File: src/rtl/up_down_counter_if.sv
// Strobe/control and status bundle for up_down_counter.
// The master drives the strobes and controls; the slave (the counter) drives the status.
interface up_down_counter_if #(parameter int WIDTH = 3);
   logic             count_up;
   logic             count_down;
   logic             load;
   logic [WIDTH-1:0] load_val;
   logic             sat_mode;
   logic             clr_flags;
   logic [WIDTH-1:0] count;
   logic             tc_max;
   logic             tc_min;
   logic             ovf;
   logic             unf;

   modport master (
      output count_up, count_down, load, load_val, sat_mode, clr_flags,
      input  count, tc_max, tc_min, ovf, unf
   );

   modport slave (
      input  count_up, count_down, load, load_val, sat_mode, clr_flags,
      output count, tc_max, tc_min, ovf, unf
   );
endinterface

File: src/rtl/up_down_counter.sv
// Up/down event counter with a terminal value, a load input, wrap or saturate behaviour,
// optional edge-detected strobes, and sticky overflow/underflow flags.
module up_down_counter #(
   parameter int WIDTH    = 3,
   parameter int MAX_VAL  = (1 << WIDTH) - 1,
   parameter int EDGE_DET = 1
) (
   input logic              clk,
   input logic              resetn,
   up_down_counter_if.slave bus
);
   localparam logic [WIDTH-1:0] MAXV = WIDTH'(MAX_VAL);
   localparam logic [WIDTH-1:0] ONE  = WIDTH'(1);

   logic [WIDTH-1:0] cnt;
   logic             ovf_r, unf_r;
   logic             up_ev, dn_ev;

   // Previous strobe values reset to 0, so a strobe already high at reset release counts once
   if (EDGE_DET != 0) begin : g_edge
      logic up_q, down_q;
      always_ff @(posedge clk or negedge resetn) begin
         if (!resetn) begin
            up_q   <= 1'b0;
            down_q <= 1'b0;
         end else begin
            up_q   <= bus.count_up;
            down_q <= bus.count_down;
         end
      end
      assign up_ev = bus.count_up & ~up_q;
      assign dn_ev = bus.count_down & ~down_q;
   end else begin : g_level
      assign up_ev = bus.count_up;
      assign dn_ev = bus.count_down;
   end

   always_ff @(posedge clk or negedge resetn) begin
      if (!resetn) begin
         cnt   <= '0;
         ovf_r <= 1'b0;
         unf_r <= 1'b0;
      end else begin
         // Clear first; a set later in this block wins.
         if (bus.clr_flags) begin
            ovf_r <= 1'b0;
            unf_r <= 1'b0;
         end
         if (bus.load) begin
            cnt <= (bus.load_val > MAXV) ? MAXV : bus.load_val;
         end else if (up_ev && !dn_ev) begin
            if (cnt < MAXV) begin
               cnt <= cnt + ONE;
            end else begin
               ovf_r <= 1'b1;
               if (!bus.sat_mode) cnt <= '0;
            end
         end else if (dn_ev && !up_ev) begin
            if (cnt != '0) begin
               cnt <= cnt - ONE;
            end else begin
               unf_r <= 1'b1;
               if (!bus.sat_mode) cnt <= MAXV;
            end
         end
      end
   end

   assign bus.count  = cnt;
   assign bus.tc_max = (cnt == MAXV);
   assign bus.tc_min = (cnt == '0);
   assign bus.ovf    = ovf_r;
   assign bus.unf    = unf_r;
endmodule

File: src/flat_wrapper.sv
// flat-port wrapper written by rule: the top's interface ports become plain ports
module up_down_counter_flat 
#(
   parameter int WIDTH    = 3,
   parameter int MAX_VAL  = (1 << WIDTH) - 1,
   parameter int EDGE_DET = 1
)
  (clk, resetn, bus_count_up, bus_count_down, bus_load, bus_load_val, bus_sat_mode, bus_clr_flags, bus_count, bus_tc_max, bus_tc_min, bus_ovf, bus_unf);
  up_down_counter_if #(.WIDTH(WIDTH)) bus_i ();
  input logic clk;
  input logic resetn;
  input wire logic [$bits(bus_i.count_up)-1:0] bus_count_up;
  input wire logic [$bits(bus_i.count_down)-1:0] bus_count_down;
  input wire logic [$bits(bus_i.load)-1:0] bus_load;
  input wire logic [$bits(bus_i.load_val)-1:0] bus_load_val;
  input wire logic [$bits(bus_i.sat_mode)-1:0] bus_sat_mode;
  input wire logic [$bits(bus_i.clr_flags)-1:0] bus_clr_flags;
  output wire logic [$bits(bus_i.count)-1:0] bus_count;
  output wire logic [$bits(bus_i.tc_max)-1:0] bus_tc_max;
  output wire logic [$bits(bus_i.tc_min)-1:0] bus_tc_min;
  output wire logic [$bits(bus_i.ovf)-1:0] bus_ovf;
  output wire logic [$bits(bus_i.unf)-1:0] bus_unf;
  assign bus_i.count_up = bus_count_up;
  assign bus_i.count_down = bus_count_down;
  assign bus_i.load = bus_load;
  assign bus_i.load_val = bus_load_val;
  assign bus_i.sat_mode = bus_sat_mode;
  assign bus_i.clr_flags = bus_clr_flags;
  assign bus_count = bus_i.count;
  assign bus_tc_max = bus_i.tc_max;
  assign bus_tc_min = bus_i.tc_min;
  assign bus_ovf = bus_i.ovf;
  assign bus_unf = bus_i.unf;
  up_down_counter #(.WIDTH(WIDTH), .MAX_VAL(MAX_VAL), .EDGE_DET(EDGE_DET)) u_core (.clk(clk), .resetn(resetn), .bus(bus_i));
endmodule
File: config.mk
export PLATFORM = asap7
export DESIGN_NAME = up_down_counter_flat
export DESIGN_NICKNAME = d
export VERILOG_FILES = /design/src/rtl/up_down_counter_if.sv /design/src/rtl/up_down_counter.sv /design/src/flat_wrapper.sv
export SDC_FILE = /design/constraint.sdc
export NUM_CORES = 1
export LEC_CHECK = 0
export BUFFER_PORTS_ARGS = -buffer_cell BUFx2_ASAP7_75t_R
export CAP_MARGIN = 0
export CORE_UTILIZATION = 46
export CORNER = BC
export CTS_CLUSTER_DIAMETER = 30
export DETAILED_ROUTE_END_ITERATION = 8
export PLACE_DENSITY = 0.75
export SLEW_MARGIN = 0
export SYNTH_ARGS = -nofsm -noshare
export SYNTH_HDL_FRONTEND = slang
export SYNTH_SLANG_ARGS = --single-unit
File: constraint.sdc
# times in ps, capacitances in fF
create_clock -name clk -period 180 [get_ports clk]
set_clock_uncertainty 20 [all_clocks]
set_input_delay 27 -clock clk [delete_from_list [all_inputs] [get_ports clk]]
set_output_delay 27 -clock clk [all_outputs]
set_load 1 [all_outputs]
File: asap7_excerpts/config.mk
# Excerpt of asap7/config.mk
# A value set with ?= is a default, which the design's own settings replace.
export DONT_USE_CELLS          = *x1p*_ASAP7* *xp*_ASAP7*
export DONT_USE_CELLS          += SDF* ICG*
export PLACE_DENSITY ?= 0.60
export MIN_ROUTING_LAYER       ?= M2
export MIN_CLK_ROUTING_LAYER   ?= M4
export MAX_ROUTING_LAYER       ?= M7
File: asap7_excerpts/tech.lef
# Excerpt of asap7/lef/asap7_tech_1x_201209.lef
LAYER M2
  TYPE ROUTING ;
  DIRECTION HORIZONTAL ;
  WIDTH 0.018 ;
  PITCH 0.045 0.036 ;
END M2
LAYER M3
  TYPE ROUTING ;
  DIRECTION VERTICAL ;
  PITCH 0.036 ;
  WIDTH 0.018 ;
END M3
LAYER M4
  TYPE ROUTING ;
  DIRECTION HORIZONTAL ;
  PITCH 0.048 ;
  WIDTH 0.024 ;
END M4
LAYER M5
  TYPE ROUTING ;
  DIRECTION VERTICAL ;
  PITCH 0.048 ;
  WIDTH 0.024 ;
END M5
LAYER M6
  TYPE ROUTING ;
  DIRECTION HORIZONTAL ;
  PITCH 0.064 ;
  WIDTH 0.032 ;
END M6
LAYER M7
  TYPE ROUTING ;
  DIRECTION VERTICAL ;
  PITCH 0.064 ;
  WIDTH 0.032 ;
  TYPE ROUTING ;
  DIRECTION VERTICAL ;
END M7
# Excerpt of asap7/lef/asap7sc7p5t_28_R_1x_220121a.lef
SITE asap7sc7p5t
  CLASS CORE ;
  SIZE 0.054 BY 0.270 ;
END asap7sc7p5t
File: asap7_excerpts/setRC.tcl
# Excerpt of asap7/setRC.tcl
# Resistance in kohm and capacitance in fF, per um of wire. Final timing uses extracted values instead.
set_layer_rc -layer M2 -resistance 4.62311E-02 -capacitance 1.84542E-01
set_layer_rc -layer M3 -resistance 3.63251E-02 -capacitance 1.53955E-01
set_layer_rc -layer M4 -resistance 2.03083E-02 -capacitance 1.89434E-01
set_layer_rc -layer M5 -resistance 1.93005E-02 -capacitance 1.71593E-01
set_layer_rc -layer M6 -resistance 1.18619E-02 -capacitance 1.76146E-01
set_layer_rc -layer M7 -resistance 1.25311E-02 -capacitance 1.47030E-01
set_wire_rc -signal -resistance 3.23151E-02 -capacitance 1.73323E-01
set_wire_rc -clock -resistance 5.13971E-02 -capacitance 1.44549E-01
File: asap7_excerpts/cells.lib
/* An excerpt, not the whole library; the values are those that the flow read. Cells: for some kinds
   of gate, the type with the most total area after synthesis of run 1. It also covers part of the
   worst setup path after layout of run 1. Some of that path's arcs have their delay table, with
   only the index points near the path's slews and loads. Where several tables fit an arc's edges,
   the slowest sets its delay; tables that set no delay on this path are left out. All files have
   the units and conditions of the first. Everything else is left out. */
/* asap7/lib/NLDM/asap7sc7p5t_INVBUF_RVT_FF_nldm_220122.lib.gz */
library (asap7sc7p5t_INVBUF_RVT_FF_nldm_211120) {
  delay_model : table_lookup;
  capacitive_load_unit (1,ff);
  leakage_power_unit : "1pW";
  time_unit : "1ps";
  voltage_unit : "1V";
  nom_temperature : 0;
  nom_voltage : 0.77;
  operating_conditions (PVT_0P77V_0C) {
    process : 1;
    temperature : 0;
    voltage : 0.77;
  }
  cell (INVx1_ASAP7_75t_R) {
    area : 0.04374;
    leakage_power () {
      value : 32.6162;
    }
    pin (Y) {
      direction : output;
      function : "!A";
      max_capacitance : 46.08;
    }
    pin (A) {
      direction : input;
      capacitance : 0.683716;
    }
  }
}
/* asap7/lib/NLDM/asap7sc7p5t_OA_RVT_FF_nldm_211120.lib.gz */
library (asap7sc7p5t_OA_RVT_FF_nldm_211120) {
  lu_table_template (delay_template_7x7_x1) {
    variable_1 : input_net_transition;
    variable_2 : total_output_net_capacitance;
  }
  cell (OA211x2_ASAP7_75t_R) {
    area : 0.11664;
    leakage_power () {
      value : 109.87;
    }
    pin (Y) {
      direction : output;
      function : "(A1 * B * C) + (A2 * B * C)";
      max_capacitance : 92.16;
      timing () {
        related_pin : "B";
        timing_sense : positive_unate;
        timing_type : combinational;
        when : "(A1 * A2 * C)";
        cell_fall (delay_template_7x7_x1) {
          index_1 ("5, 10");
          index_2 ("1.44, 2.88, 5.76");
          values ( \
            "25.5709, 28.4498, 33.0229", \
            "27.1545, 30.0301, 34.6137" \
          );
        }
      }
    }
    pin (A1) {
      direction : input;
      capacitance : 0.541166;
    }
    pin (A2) {
      direction : input;
      capacitance : 0.570419;
    }
    pin (B) {
      direction : input;
      capacitance : 0.437017;
    }
    pin (C) {
      direction : input;
      capacitance : 0.447261;
    }
  }
}
/* asap7/lib/NLDM/asap7sc7p5t_SIMPLE_RVT_FF_nldm_211120.lib.gz */
library (asap7sc7p5t_SIMPLE_RVT_FF_nldm_250407) {
  lu_table_template (delay_template_7x7) {
    variable_1 : input_net_transition;
    variable_2 : total_output_net_capacitance;
  }
  cell (AND3x2_ASAP7_75t_R) {
    area : 0.10206;
    pin (Y) {
      direction : output;
      function : "(A * B * C)";
      max_capacitance : 92.16;
      timing () {
        related_pin : "C";
        timing_sense : positive_unate;
        timing_type : combinational;
        cell_fall (delay_template_7x7) {
          index_1 ("20, 40");
          index_2 ("1.44, 2.88");
          values ( \
            "18.0464, 20.1897", \
            "22.7813, 25.0381" \
          );
        }
      }
    }
    pin (A) {
      direction : input;
      capacitance : 0.654126;
    }
    pin (B) {
      direction : input;
      capacitance : 0.612335;
    }
    pin (C) {
      direction : input;
      capacitance : 0.645518;
    }
  }
  cell (AND4x1_ASAP7_75t_R) {
    area : 0.10206;
    cell_leakage_power : 60.849;
    leakage_power () {
      value : 60.849;
    }
    pin (Y) {
      direction : output;
      function : "(A * B * C * D)";
      max_capacitance : 46.08;
    }
    pin (A) {
      direction : input;
      capacitance : 0.65759;
    }
    pin (B) {
      direction : input;
      capacitance : 0.613859;
    }
    pin (C) {
      direction : input;
      capacitance : 0.612111;
    }
    pin (D) {
      direction : input;
      capacitance : 0.630056;
    }
  }
  cell (NAND2x1_ASAP7_75t_R) {
    area : 0.08748;
    cell_leakage_power : 73.0228;
    leakage_power () {
      value : 73.0228;
    }
    pin (Y) {
      direction : output;
      function : "(!A) + (!B)";
      max_capacitance : 46.08;
    }
    pin (A) {
      direction : input;
      capacitance : 1.07898;
    }
    pin (B) {
      direction : input;
      capacitance : 1.08055;
    }
  }
  cell (OR4x1_ASAP7_75t_R) {
    area : 0.10206;
    pin (Y) {
      direction : output;
      function : "(A) + (B) + (C) + (D)";
      max_capacitance : 46.08;
      timing () {
        related_pin : "A";
        timing_sense : positive_unate;
        timing_type : combinational;
        cell_fall (delay_template_7x7) {
          index_1 ("10, 20, 40");
          index_2 ("0.72, 1.44");
          values ( \
            "22.7491, 25.6279", \
            "25.4538, 28.3186", \
            "30.3312, 33.297" \
          );
        }
      }
    }
    pin (A) {
      direction : input;
      capacitance : 0.65693;
    }
    pin (B) {
      direction : input;
      capacitance : 0.613645;
    }
    pin (C) {
      direction : input;
      capacitance : 0.612334;
    }
    pin (D) {
      direction : input;
      capacitance : 0.630443;
    }
  }
}
/* asap7/lib/NLDM/asap7sc7p5t_SEQ_RVT_FF_nldm_220123.lib */
library (asap7sc7p5t_SEQ_RVT_FF_nldm_220123) {
  lu_table_template (delay_template_7x7) {
    variable_1 : input_net_transition;
    variable_2 : total_output_net_capacitance;
  }
  cell (DFFASRHQNx1_ASAP7_75t_R) {
    area : 0.37908;
    leakage_power () {
      value : 190.671;
    }
    pin (QN) {
      direction : output;
      function : "IQN";
      max_capacitance : 46.08;
      timing () {
        related_pin : "CLK";
        timing_sense : non_unate;
        timing_type : rising_edge;
        cell_fall (delay_template_7x7) {
          index_1 ("10, 20");
          index_2 ("1.44, 2.88, 5.76");
          values ( \
            "41.9779, 48.2945, 57.9249", \
            "44.7739, 51.0991, 60.73" \
          );
        }
      }
    }
    pin (CLK) {
      direction : input;
      capacitance : 0.503152;
    }
    pin (D) {
      direction : input;
      capacitance : 0.623429;
    }
    pin (RESETN) {
      direction : input;
      capacitance : 0.802909;
    }
    pin (SETN) {
      direction : input;
      capacitance : 1.16446;
    }
    ff (IQN,IQNN) {
      clear : "!SETN";
      clocked_on : "CLK";
      next_state : "!D";
      preset : "!RESETN";
    }
  }
}
Word level (Yosys, flattened, before mapping)
Index checks and enable logic that the tools add are counted.
- flip-flop bits (word level): 7
- input bits: 10
- output and inout bits: 7
- word-level logic and storage cells: 39
- add/sub/neg operators: 2
- order comparisons: 1
- eq/ne operators: 3
- muxes and demuxes: 16
- bitwise logic cells: 4
- reductions and logical operators: 8
- operators with widths (kind ; number):
    $mux 3 ; 7
    $mux 1 ; 9
    $reduce_bool 3->1 ; 2
    $ne 4x2->1 const B ; 1
    $ne 4x4->1 const B ; 1
    $add 3x1->3 const B ; 1
    $eq 3x3->1 const B ; 1
    $logic_not 3->1 ; 1
    $lt 3x3->1 const B ; 1
    $reduce_and 3->1 ; 1
    $sub 3x1->3 const B ; 1
    $and 1x1->1 ; 2
    $logic_and 1x1->1 ; 2
    $logic_not 1->1 ; 2
    $not 1->1 ; 2

Longest topological paths before layout
Gate-level depths: netlist of run 1.
- depth in word-level cells: 7
- depth in mapped cells: 5
- gate-level depth less buffers: 4

Worst setup path before layout of run 1
No wires, ideal clock.
- path kind: flip-flop to flip-flop
- start point: reg u_core.cnt[2], in the netlist u_core.bus.count[2]
- end point: reg u_core.cnt[0], in the netlist u_core.bus.count[0]
- setup time: 5.9 ps
- data arrival time: 166.9 ps
- required time: 154.1 ps
- path slack: -12.8 ps
- cell stages (with the launch flop): 6
- path buffers: 1
- clock period less this slack: 192.8 ps
- cells stage by stage: DFFASRHQNx1 -> AND3x2 -> OA211x2 -> BUFx3 -> OR4x1 -> OA211x2
- cells in the longest elaborated chain, start to end: 5
- elaborated cells on any way between the ends: 10
- those cells by class: 1 x order compare; 2 x eq/ne; 5 x mux; 2 x reduce/logical
- RTL lines (what ; RTL line ; text):
    from (decl) ; up_down_counter.sv:15 ; logic [WIDTH-1:0] cnt;
    from (signal assigned) ; up_down_counter.sv:50 ; cnt <= (bus.load_val > MAXV) ? MAXV : bus.load_val;
    from (signal assigned) ; up_down_counter.sv:53 ; cnt <= cnt + ONE;
    from (signal assigned) ; up_down_counter.sv:60 ; cnt <= cnt - ONE;
    branches (longest 5 deep; another with $lt 3x3->1) ; n/a ;
Parallel ways; which one is timed is not known. The select of a mux whose other input is x is not followed.
A chain may end at the register's enable or synchronous reset.

Final worst setup path of run 1
- start point: reg u_core.cnt[1], in the netlist u_core.bus.count[1]
- end point: reg u_core.cnt[0], in the netlist u_core.bus.count[0]
Same word-level chain as after synthesis.

The excerpt's cells in the synthesized netlist of run 1
- cells by type (cell ; number ; area of all instances (µm²)):
    DFFASRHQNx1 ; 7 ; 2.654
    AND4x1 ; 7 ; 0.714
    INVx1 ; 9 ; 0.394
    NAND2x1 ; 4 ; 0.350
    OA211x2 ; 3 ; 0.350
    OR4x1 ; 2 ; 0.204
    AND3x2 ; 1 ; 0.102
    other types (16) ; 29 ; 3.149
    total ; 62 ; 7.917

Worst setup path after layout of run 1, arc by arc
Loads are pin plus wire capacitance. Wire resistance can move a delay away from a plain table lookup.
- path kind: flip-flop to flip-flop
- clock arrival at the launching flip-flop: 26.9 ps
- arcs (cell ; timing arc ; edge in and out ; wire delay to the input (ps) ; input transition (ps) ; load (fF) ; arc delay (ps) ; output arrival (ps)):
    DFFASRHQNx1 ; CLK->QN ; rise->fall ; 0.0 ; 10.5 ; 3.74 ; 51.1 ; 78.0
    AND3x2 ; C->Y ; fall->fall ; 0.2 ; 32.2 ; 1.30 ; 20.7 ; 98.9
    OA211x2 ; B->Y ; fall->fall ; 0.1 ; 7.0 ; 4.82 ; 31.9 ; 130.9
    OR4x1 ; A->Y ; fall->fall ; 0.4 ; 20.6 ; 0.59 ; 25.1 ; 156.4
    OA211x2 ; B->Y ; fall->fall ; 0.0 ; 9.0 ; 0.76 ; 25.5 ; 181.9
- data arrival time: 182.0 ps
- required time: 182.2 ps
- path slack: 0.3 ps

==> results_dict.tcl, run 1 <==
set metrics [dict create \
    vias_per_cell 5.58 \
    final_common_cell "BUFx2" \
    drc_errors 0 \
    start_kind "flop" \
    clkTransAtPathRegs_ps 11 \
    drive_gt1_share_pct 47.6 \
    syn_area_per_cell_um2 0.128 \
    cap_violations 0 \
    drv_slew 0 \
    cellPowerDensity_nw_per_um2 17100 \
    ys_ff_latch 7 \
    wl_per_cell_um 1.29 \
    hold_viol 0 \
    critPathMaxFanout 5 \
    fin_nets 114 \
    cts-buffers-inserted 3 \
    clock.fmax_mhz 5560 \
    min_period_over_period_pct 99.9 \
    synth_flop_cell "DFFASRHQNx1" \
    gp_congestion 0.483 \
    num_rows 15 \
    cts_tree "done" \
    start_util_pct 47.6 \
    tightest_slew_ps 57.3 \
    grt_max_degree 12 \
    root_buffer "BUFx2" \
    reg2reg_from "u_core.bus.count[1]$_DFFE_PN0P_" \
    die_width_um 6.15 \
    r2r-end "u_core.bus.count[0]$_DFFE_PN0P_" \
    hold_class "primary input to flop" \
    cts_resized 0 \
    crit_end "u_core.bus.count[0]$_DFFE_PN0P_" \
    async_flop_share_pct 100 \
    p_leak_uw 0.00596 \
    diodes 0 \
    rsz0062_at_grt "yes" \
    via_count 742 \
    crit_type "flop to flop" \
    clk_path_buf_depth 2 \
    min_period_ps 180 \
    hold_ws_ps 8.87 \
    reg2regPathDepth 4 \
    syn2layout_area_growth_pct 48.1 \
    clock_latency_ps 27 \
    drt_iter0_drc 11 \
    port_buffers 16 \
    hpwl_um 130 \
    grt_pass1_vias 686 \
    synth.distinct_cells 23 \
    outcome "complete, no violations" \
    netlist_instances 62 \
    grt_overflow 0 \
    cp_data_required_time_ps 182 \
    r2r_setup_slack_ps 0.3 \
    num_io_pins 17 \
    power_uw 200 \
    grt.total_usage_pct 6.09 \
    cp_data_arrival_time_ps 182 \
    wl_um 172 \
    dr.pass1.iters 2 \
    setup_viol 0 \
    synth-seq-area-share_pct 33.5 \
    htreeDepth 1 \
    dieArea_um2 37.8 \
    numClockSinks 7 \
    fin_util_pct 70.5 \
    grt_pass1_wl_um 281 \
    core_area_um2 16.6 \
    netlist_area_um2 7.92 \
    end_kind "flop" \
    ant_nets 0 \
    relSlewSlack_pct 82.1 \
    yosysWarnings 1 \
    layout_common_cells "29 x BUFx2, 10 x BUFx3, 9 x INVx1" \
    dieHeight_um 6.15 \
    peakVddDrop_mv 5.10 \
    critPathLaunch "u_core.bus.count[1]$_DFFE_PN0P_" \
]
==> per-layer routing <==
| metal | track usage (%) | vias up | part of all wire, % | wire (µm) |
|---|---|---|---|---|
| M2 | 12.6 | 389 | 37 | 64 |
| M1 | - | 301 | - | - |
| M5 | 2.43 | 0 | 5.2 | 9 |
| M4 | 2.84 | 12 | 8.1 | 14 |
| M6 | 0 | 0 | 0 | 0 |
| M3 | 12.0 | 40 | 49 | 84 |
| M7 | 0 | - | 0 | 0 |
==> what timing repair did <==
| action | in CTS | in global routing |
|---|---|---|
| pin swaps | 2 | 2 |
| setup buffers | 1 | 4 |
| hold buffers | 9 | 0 |
| endpoints found under the setup margin | 1 | 4 |
| endpoints found under the hold margin | 12 | 0 |
==> state kept, by name, summed over array words and instances, names as in the netlist <==
register and count:
u_core.bus.count 3, u_core.bus.ovf 1, u_core.bus.unf 1, u_core.g_edge.down_q 1
u_core.g_edge.up_q 1
==> critical path: stages (launching register included) <==
cell	delay [ps]
DFFASRHQNx1	51
AND3x2	21
OA211x2	32
OR4x1	25
OA211x2	25
==> Yosys cell counts, types with 3 or more instances <==
| cell type | number | area [µm²] |
|---|---|---|
| INVx1 | 9 | 0.394 |
| OA211x2 | 3 | 0.350 |
| AND2x2 | 5 | 0.437 |
| OAI21x1 | 3 | 0.350 |
| OR3x1 | 3 | 0.262 |
| AND4x1 | 7 | 0.714 |
| NAND2x1 | 4 | 0.350 |
| AO21x1 | 3 | 0.262 |
| DFFASRHQNx1 | 7 | 2.65 |
==> metrics by stage <==
step / instance area [µm²] / instances / TNS, ps / worst slack (ps)
after CTS: 11.4 / 129 / -0.567 / -0.567
after detailed placement: 10.3 / 115 / 0 / 1.35
after floorplan: 8.24 / 68 / -6.11 / -6.11
after global placement: 10.3 / 115 / 0 / 1.78
after global routing: 11.7 / 133 / -2.79 / -2.79
final: 11.7 / 133 / 0 / 0.269
==> worst min path at each step <==
stage	start	end	cells after the start
global placement	resetn	u_core.bus.unf$_DFF_PN0_	1
CTS	bus_count_down	u_core.g_edge.down_q$_DFF_PN0_	3
finish	bus_count_down	u_core.g_edge.down_q$_DFF_PN0_	3
detailed placement	resetn	u_core.bus.ovf$_DFF_PN0_	1
floorplan	resetn	u_core.bus.count[0]$_DFFE_PN0P_	0
global route	bus_count_down	u_core.g_edge.down_q$_DFF_PN0_	3
==> report_power, final <==
group | total (µW) | internal (µW) | switching (µW)
logic | 89.1 | 47.3 | 41.7
clock network | 50.0 | 29.2 | 20.8
registers | 60.9 | 53.3 | 7.58
==> cells by family (layout without fill, tap and decap cells) <==
| logic type | count (synthesis) | in the layout | share of synthesized area [%] |
|---|---|---|---|
| AO/OA/AOI/OAI | 14 | 14 | 23.6 |
| buffers and inverters | 13 | 48 | 9.02 |
| other | 1 | 7 | 0.552 |
| flip-flops | 7 | 7 | 33.5 |
| AND/OR/NAND/NOR | 27 | 27 | 33.3 |
==> layout make-up <==
type	instances	area (µm²)
fill	102	4.90
sequential	7	2.65
timing repair buffer	35	2.70
tie	7	0.306
multi-input combinational	41	4.51
clock buffer	4	0.292
tap	30	0.875
inverter	9	0.394
(Power assumes the default switching activity.)
==> inputs of run 2 (changes only) <==
--- a/config.mk
+++ b/config.mk
@@ -11,7 +11,7 @@
 export CORNER = BC
 export CTS_CLUSTER_DIAMETER = 30
 export DETAILED_ROUTE_END_ITERATION = 8
-export PLACE_DENSITY = 0.75
+export PLACE_DENSITY = 0.85
 export SLEW_MARGIN = 0
 export SYNTH_ARGS = -nofsm -noshare
 export SYNTH_HDL_FRONTEND = slang
==> run 2 against run 1 <==
Effect of this change: the flow now finishes with violations (negative setup slack); non-clock buffer count up 1; critical path depth unchanged; critical path type unchanged; utilization is 0.79 points higher; worst setup slack got worse by 1.2 ps; sequential share of layout area shrank 0.25 points; clock power up 4%; first-iteration DRC count rose by 27%; fmax decreased by 0.68%; die area unchanged; via count rose by 4.3%.
==> results_dict.tcl, run 2 (synthesis gave the netlist of run 1 again) <==
set metrics [dict create \
    outcome "finished, violations left" \
    violations "negative setup slack" \
    relSlewSlack_pct 82.8 \
    power_uw 204 \
    grt_max_degree 12 \
    fin_nets 115 \
    tightest_slew_ps 55.0 \
    final_common_cell "BUFx2" \
    hold_ws_ps 8.84 \
    num_rows 15 \
    layout_common_cells "27 x BUFx2, 13 x BUFx3, 8 x INVx1" \
    path_cells "AND4x1, AO211x2, OR3x1, AND4x1" \
    min_period_ps 181 \
    dieHeight_um 6.15 \
    cp_num_buf_inv 0 \
    grt_pass1_vias 736 \
    drv_slew 0 \
    cpPeakStageDelay_ps 54 \
    hold_viol 0 \
    core_area_um2 16.6 \
    start_util_pct 47.6 \
    cpMostUsedCell "AND4x1" \
    clock.fmax_mhz 5530 \
    cap_violations 0 \
    dr.pass1.iters 2 \
    end_kind "flop" \
    hold_class "primary input to async pin" \
    grt.total_usage_pct 6.81 \
    cts_tree "done" \
    wl_per_cell_um 1.35 \
    dp.cells 117 \
    num_io_pins 17 \
    pre_cts_ws_ps -0.681 \
    gp_congestion 0.488 \
    crit_type "flop to flop" \
    cpLargestDelayFamily "simple AND/OR/NAND/NOR gates" \
    die_width_um 6.15 \
    largest_reg_flops 3 \
    peakVddDrop_mv 4.75 \
    timing.final.ws_setup_ps -0.962 \
    clk_path_buf_depth 2 \
    cp_data_arrival_time_ps 174 \
    drt_iter0_drc 14 \
    layout.cells.non_filler 134 \
    start_kind "flop" \
    syn2layout_area_growth_pct 49.7 \
    clock_latency_ps 28 \
    diodes 0 \
    setup_viol 2 \
    rsz0062_at_grt "yes" \
    critPathMaxFanout 6 \
    drc_errors 0 \
    drive_gt1_share_pct 49.0 \
    vias_per_cell 5.78 \
    p_leak_uw 0.00611 \
    min_period_over_period_pct 101 \
    dieArea_um2 37.8 \
    htreeDepth 1 \
    numClockSinks 7 \
    grt_overflow 0 \
    ant_nets 0 \
    grt_pass1_wl_um 308 \
    via_count 774 \
    cp_data_required_time_ps 173 \
    slowest_stage "DFFASRHQNx1" \
    port_buffers 16 \
    clkTransAtPathRegs_ps 12 \
    hpwl_um 137 \
    cellPowerDensity_nw_per_um2 17200 \
    root_buffer "BUFx2" \
    wl_um 181 \
    cts-buffers-inserted 3 \
]
-- run 2: cell count changes in the layout (fill, tap and decap cells not counted), sizes merged --
cell and change:
BUF +1
-- run 2: final cells by class --
| type | instances | area [µm²] |
|---|---|---|
| Fill cell | 102 | 4.77 |
| Multi-Input combinational cell | 41 | 4.51 |
| Timing Repair Buffer | 36 | 2.81 |
| Sequential cell | 7 | 2.65 |
| Tap cell | 30 | 0.875 |
| Inverter | 9 | 0.408 |
| Tie cell | 7 | 0.306 |
| Clock buffer | 4 | 0.292 |
-- run 2: worst paths after layout --
kind                                                   end  slack [ps]                         start  cells after the start
setup / recovery           u_core.bus.count[1]$_DFFE_PN0P_          -1  u_core.g_edge.up_q$_DFF_PN0_                      4
hold / removal                u_core.g_edge.up_q$_DFF_PN0_           9                        resetn                      4
setup reg to reg           u_core.bus.count[1]$_DFFE_PN0P_          -1  u_core.g_edge.up_q$_DFF_PN0_                      4
hold reg to reg                   u_core.bus.ovf$_DFF_PN0_          26      u_core.bus.ovf$_DFF_PN0_                      2
max in group asynchronous  u_core.bus.count[0]$_DFFE_PN0P_         118                        resetn                      4
min in group clk            u_core.g_edge.down_q$_DFF_PN0_           9                bus_count_down                      3
-- run 2: worst min-delay path, cell delays in order --
cell and delay (ps):
BUFx2 10, BUFx2 12, BUFx2 11, BUFx2 19
-- run 2: through the flow --
| step | TNS (ps) | instance area [µm²] | util [%] |
|---|---|---|---|
| 6_report | -1.83 | 11.9 | 71.3 |
| 5_1_grt | -9.90 | 11.9 | 71.3 |
| 4_1_cts | -0.931 | 11.6 | 70.0 |
| 3_5_place_dp | -0.681 | 10.5 | 63.2 |
| 3_3_place_gp | 0 | 10.5 | 63.2 |
| 2_1_floorplan | -6.11 | 8.24 | - |
-- run 2: power by group --
group          switching, µW  internal, µW  leakage, µW
Clock                   22.6          29.3     0.000174
Combinational           42.4          48.8      0.00513
Sequential              7.81          53.3     0.000803
Total                   72.8           131      0.00611
-- run 2: what timing repair did --
item | 4_1_cts | 5_1_grt
gates resized for setup | 0 | 3
setup buffers | 2 | 2
hold buffers | 9 | 0
pin swaps | 3 | 4
endpoints found under the setup margin | 1 | 5
hold endpoints to repair | 12 | 0
-- run 2: metal layers --
metal | vias to the layer above | global-route usage, % | wire length [µm] | share of wire, %
M7 | - | 0 | 0 | 0
M5 | 0 | 3.40 | 7 | 3.9
M2 | 404 | 13.2 | 58 | 32
M3 | 57 | 13.8 | 93 | 51
M4 | 10 | 2.96 | 21 | 12
M1 | 303 | - | - | -
M6 | 0 | 0 | 0 | 0
==> inputs of run 3 (changes only) <==
--- a/config.mk
+++ b/config.mk
@@ -11,6 +11,7 @@
 export CORNER = BC
 export CTS_CLUSTER_DIAMETER = 30
 export DETAILED_ROUTE_END_ITERATION = 8
+export GPL_TIMING_DRIVEN = 0
 export PLACE_DENSITY = 0.85
 export SLEW_MARGIN = 0
 export SYNTH_ARGS = -nofsm -noshare
==> run 3 against run 2 <==
Effect of this change: the flow now finishes without violations; hold slack got worse by 0.97 ps; sequential power down 4.6%; register-to-register slack about the same; fmax up 0.63%; sequential share of layout area down 0.14 points; critical path depth up 1; global-route usage down 0.63 points; worst setup slack better by 1.1 ps; non-clock buffer count is the same.
==> results_dict.tcl, run 3 (synthesis gave the netlist of run 1 again) <==
set metrics [dict create \
    cts_tree "done" \
    critPathMaxFanout 6 \
    layout_common_cells "30 x BUFx2, 8 x INVx1, 8 x BUFx3" \
    holdPathStages 4 \
    drt-m2-wl_um 58 \
    num_io_pins 17 \
    dieHeight_um 6.15 \
    port_buffers 16 \
    die_width_um 6.15 \
    hold_class "primary input to flop" \
    grt.total_usage_pct 6.17 \
    wl_m4_um 21 \
    fin_util_pct 71.8 \
    ant_nets 0 \
    via_count 765 \
    grt_pass1_wl_um 291 \
    hold_start "bus_load_val[1]" \
    drc_errors 0 \
    power_uw 204 \
    outcome "complete, no violations" \
    hold_viol 0 \
    reg2reg_from "u_core.g_edge.down_q$_DFF_PN0_" \
    clock_latency_ps 27 \
    end_kind "flop" \
    relSlewSlack_pct 87.9 \
    cellPowerDensity_nw_per_um2 17100 \
    tightest_slew_ps 38.8 \
    reg2regPathDepth 5 \
    setup_viol 0 \
    core_area_um2 16.6 \
    drv_slew 0 \
    start_kind "flop" \
    grt_pass1_vias 704 \
    whs_endpoint "u_core.bus.count[1]$_DFFE_PN0P_" \
    grt_overflow 0 \
    pre_cts_ws_ps -10.5 \
    rsz0062_at_grt "yes" \
    fin_nets 115 \
    r2r-end "u_core.bus.count[1]$_DFFE_PN0P_" \
    diodes 0 \
    r2r_setup_slack_ps 0.2 \
    cap_violations 0 \
    min_period_over_period_pct 99.9 \
    gp_congestion 0.492 \
    place_area_um2 10.3 \
    wl_per_cell_um 1.26 \
    clock.fmax_mhz 5560 \
    dieArea_um2 37.8 \
    clkTransAtPathRegs_ps 11 \
    cp_data_required_time_ps 173 \
    start_util_pct 47.6 \
    dr.pass1.iters 2 \
    vias_per_cell 5.71 \
    drt_iter0_drc 43 \
    syn2layout_area_growth_pct 50.6 \
    num_rows 15 \
    htreeDepth 1 \
    p_leak_uw 0.00614 \
    grt_max_degree 11 \
    drive_gt1_share_pct 49.0 \
    numClockSinks 7 \
    cts-buffers-inserted 3 \
    final_common_cell "BUFx2" \
    hpwl_um 120 \
    root_buffer "BUFx2" \
    peakVddDrop_mv 5.55 \
    crit_type "flop to flop" \
    final_area_um2 11.9 \
    largest_reg_flops 3 \
    wl_um 169 \
    clk_path_buf_depth 2 \
    wl_m3_um 84 \
    min_period_ps 180 \
    timing.final.ws_setup_ps 0.164 \
    cp_data_arrival_time_ps 173 \
]
run 3: cell count changes in the layout (fill, tap and decap cells not counted):
cell    previous run  this run
BUFx2             27        30
BUFx3             13         8
BUFx6f             0         2
run 3: report_power, final:
group / internal (µW) / switching [µW] / leakage [µW]
clock network: 29.2 / 20.8 / 0.000174
logic: 50.6 / 44.8 / 0.00516
registers: 53.3 / 4.96 / 0.000803
total: 133 / 70.5 / 0.00614
run 3: how the worst max path moves through the flow:
stage | startpoint | endpoint | cells after the start
after global routing | u_core.g_edge.down_q$_DFF_PN0_ | u_core.bus.count[1]$_DFFE_PN0P_ | 5
after CTS | u_core.bus.count[0]$_DFFE_PN0P_ | u_core.bus.count[0]$_DFFE_PN0P_ | 5
after detailed placement | u_core.bus.count[2]$_DFFE_PN0P_ | u_core.bus.count[0]$_DFFE_PN0P_ | 5
final | u_core.g_edge.down_q$_DFF_PN0_ | u_core.bus.count[1]$_DFFE_PN0P_ | 5
after floorplan | u_core.bus.count[2]$_DFFE_PN0P_ | u_core.bus.count[0]$_DFFE_PN0P_ | 5
after global placement | u_core.bus.count[2]$_DFFE_PN0P_ | u_core.bus.count[0]$_DFFE_PN0P_ | 5
run 3: worst max-delay path, cell delays in order (launching register included):
cell,delay [ps]
DFFASRHQNx1,43
BUFx3,18
AND4x1,23
AO211x2,25
OR3x1,15
AND4x1,21
run 3: layout make-up:
cell class	instances	area, µm²
Fill cell	69	4.69
Multi-Input combinational cell	41	4.51
Sequential cell	7	2.65
Timing Repair Buffer	33	2.58
Tap cell	30	0.875
Inverter	9	0.408
Buffer	3	0.306
Tie cell	7	0.306
Clock buffer	4	0.292
run 3: layer usage:
layer  track usage, %  up-vias  part of all wire [%]
M4               3.55        9                    12
M5               1.58        0                   3.0
M1                  -      303                     -
M6                  0        0                     0
M3               12.5       62                    50
M2               12.6      391                    34
M7                  0        -                     0
run 3: what timing repair did:
| action | CTS | global route |
|---|---|---|
| endpoints found under the hold margin | 12 | 0 |
| pin swaps | 2 | 3 |
| resized for setup | 2 | 1 |
| hold buffers | 9 | 0 |
| endpoints found under the setup margin | 3 | 2 |
| setup buffers | 4 | 4 |
run 3: through the flow:
| step | hold slack [ps] | setup TNS, ps | cells |
|---|---|---|---|
| detailed placement | 12.4 | -18.1 | 114 |
| floorplan | -9.90 | -6.11 | 68 |
| global placement | 12.3 | -16.5 | 114 |
| CTS | 8.52 | -1.36 | 131 |
| global route | 9.38 | -2.43 | 134 |
| finish | 7.88 | 0 | 134 |
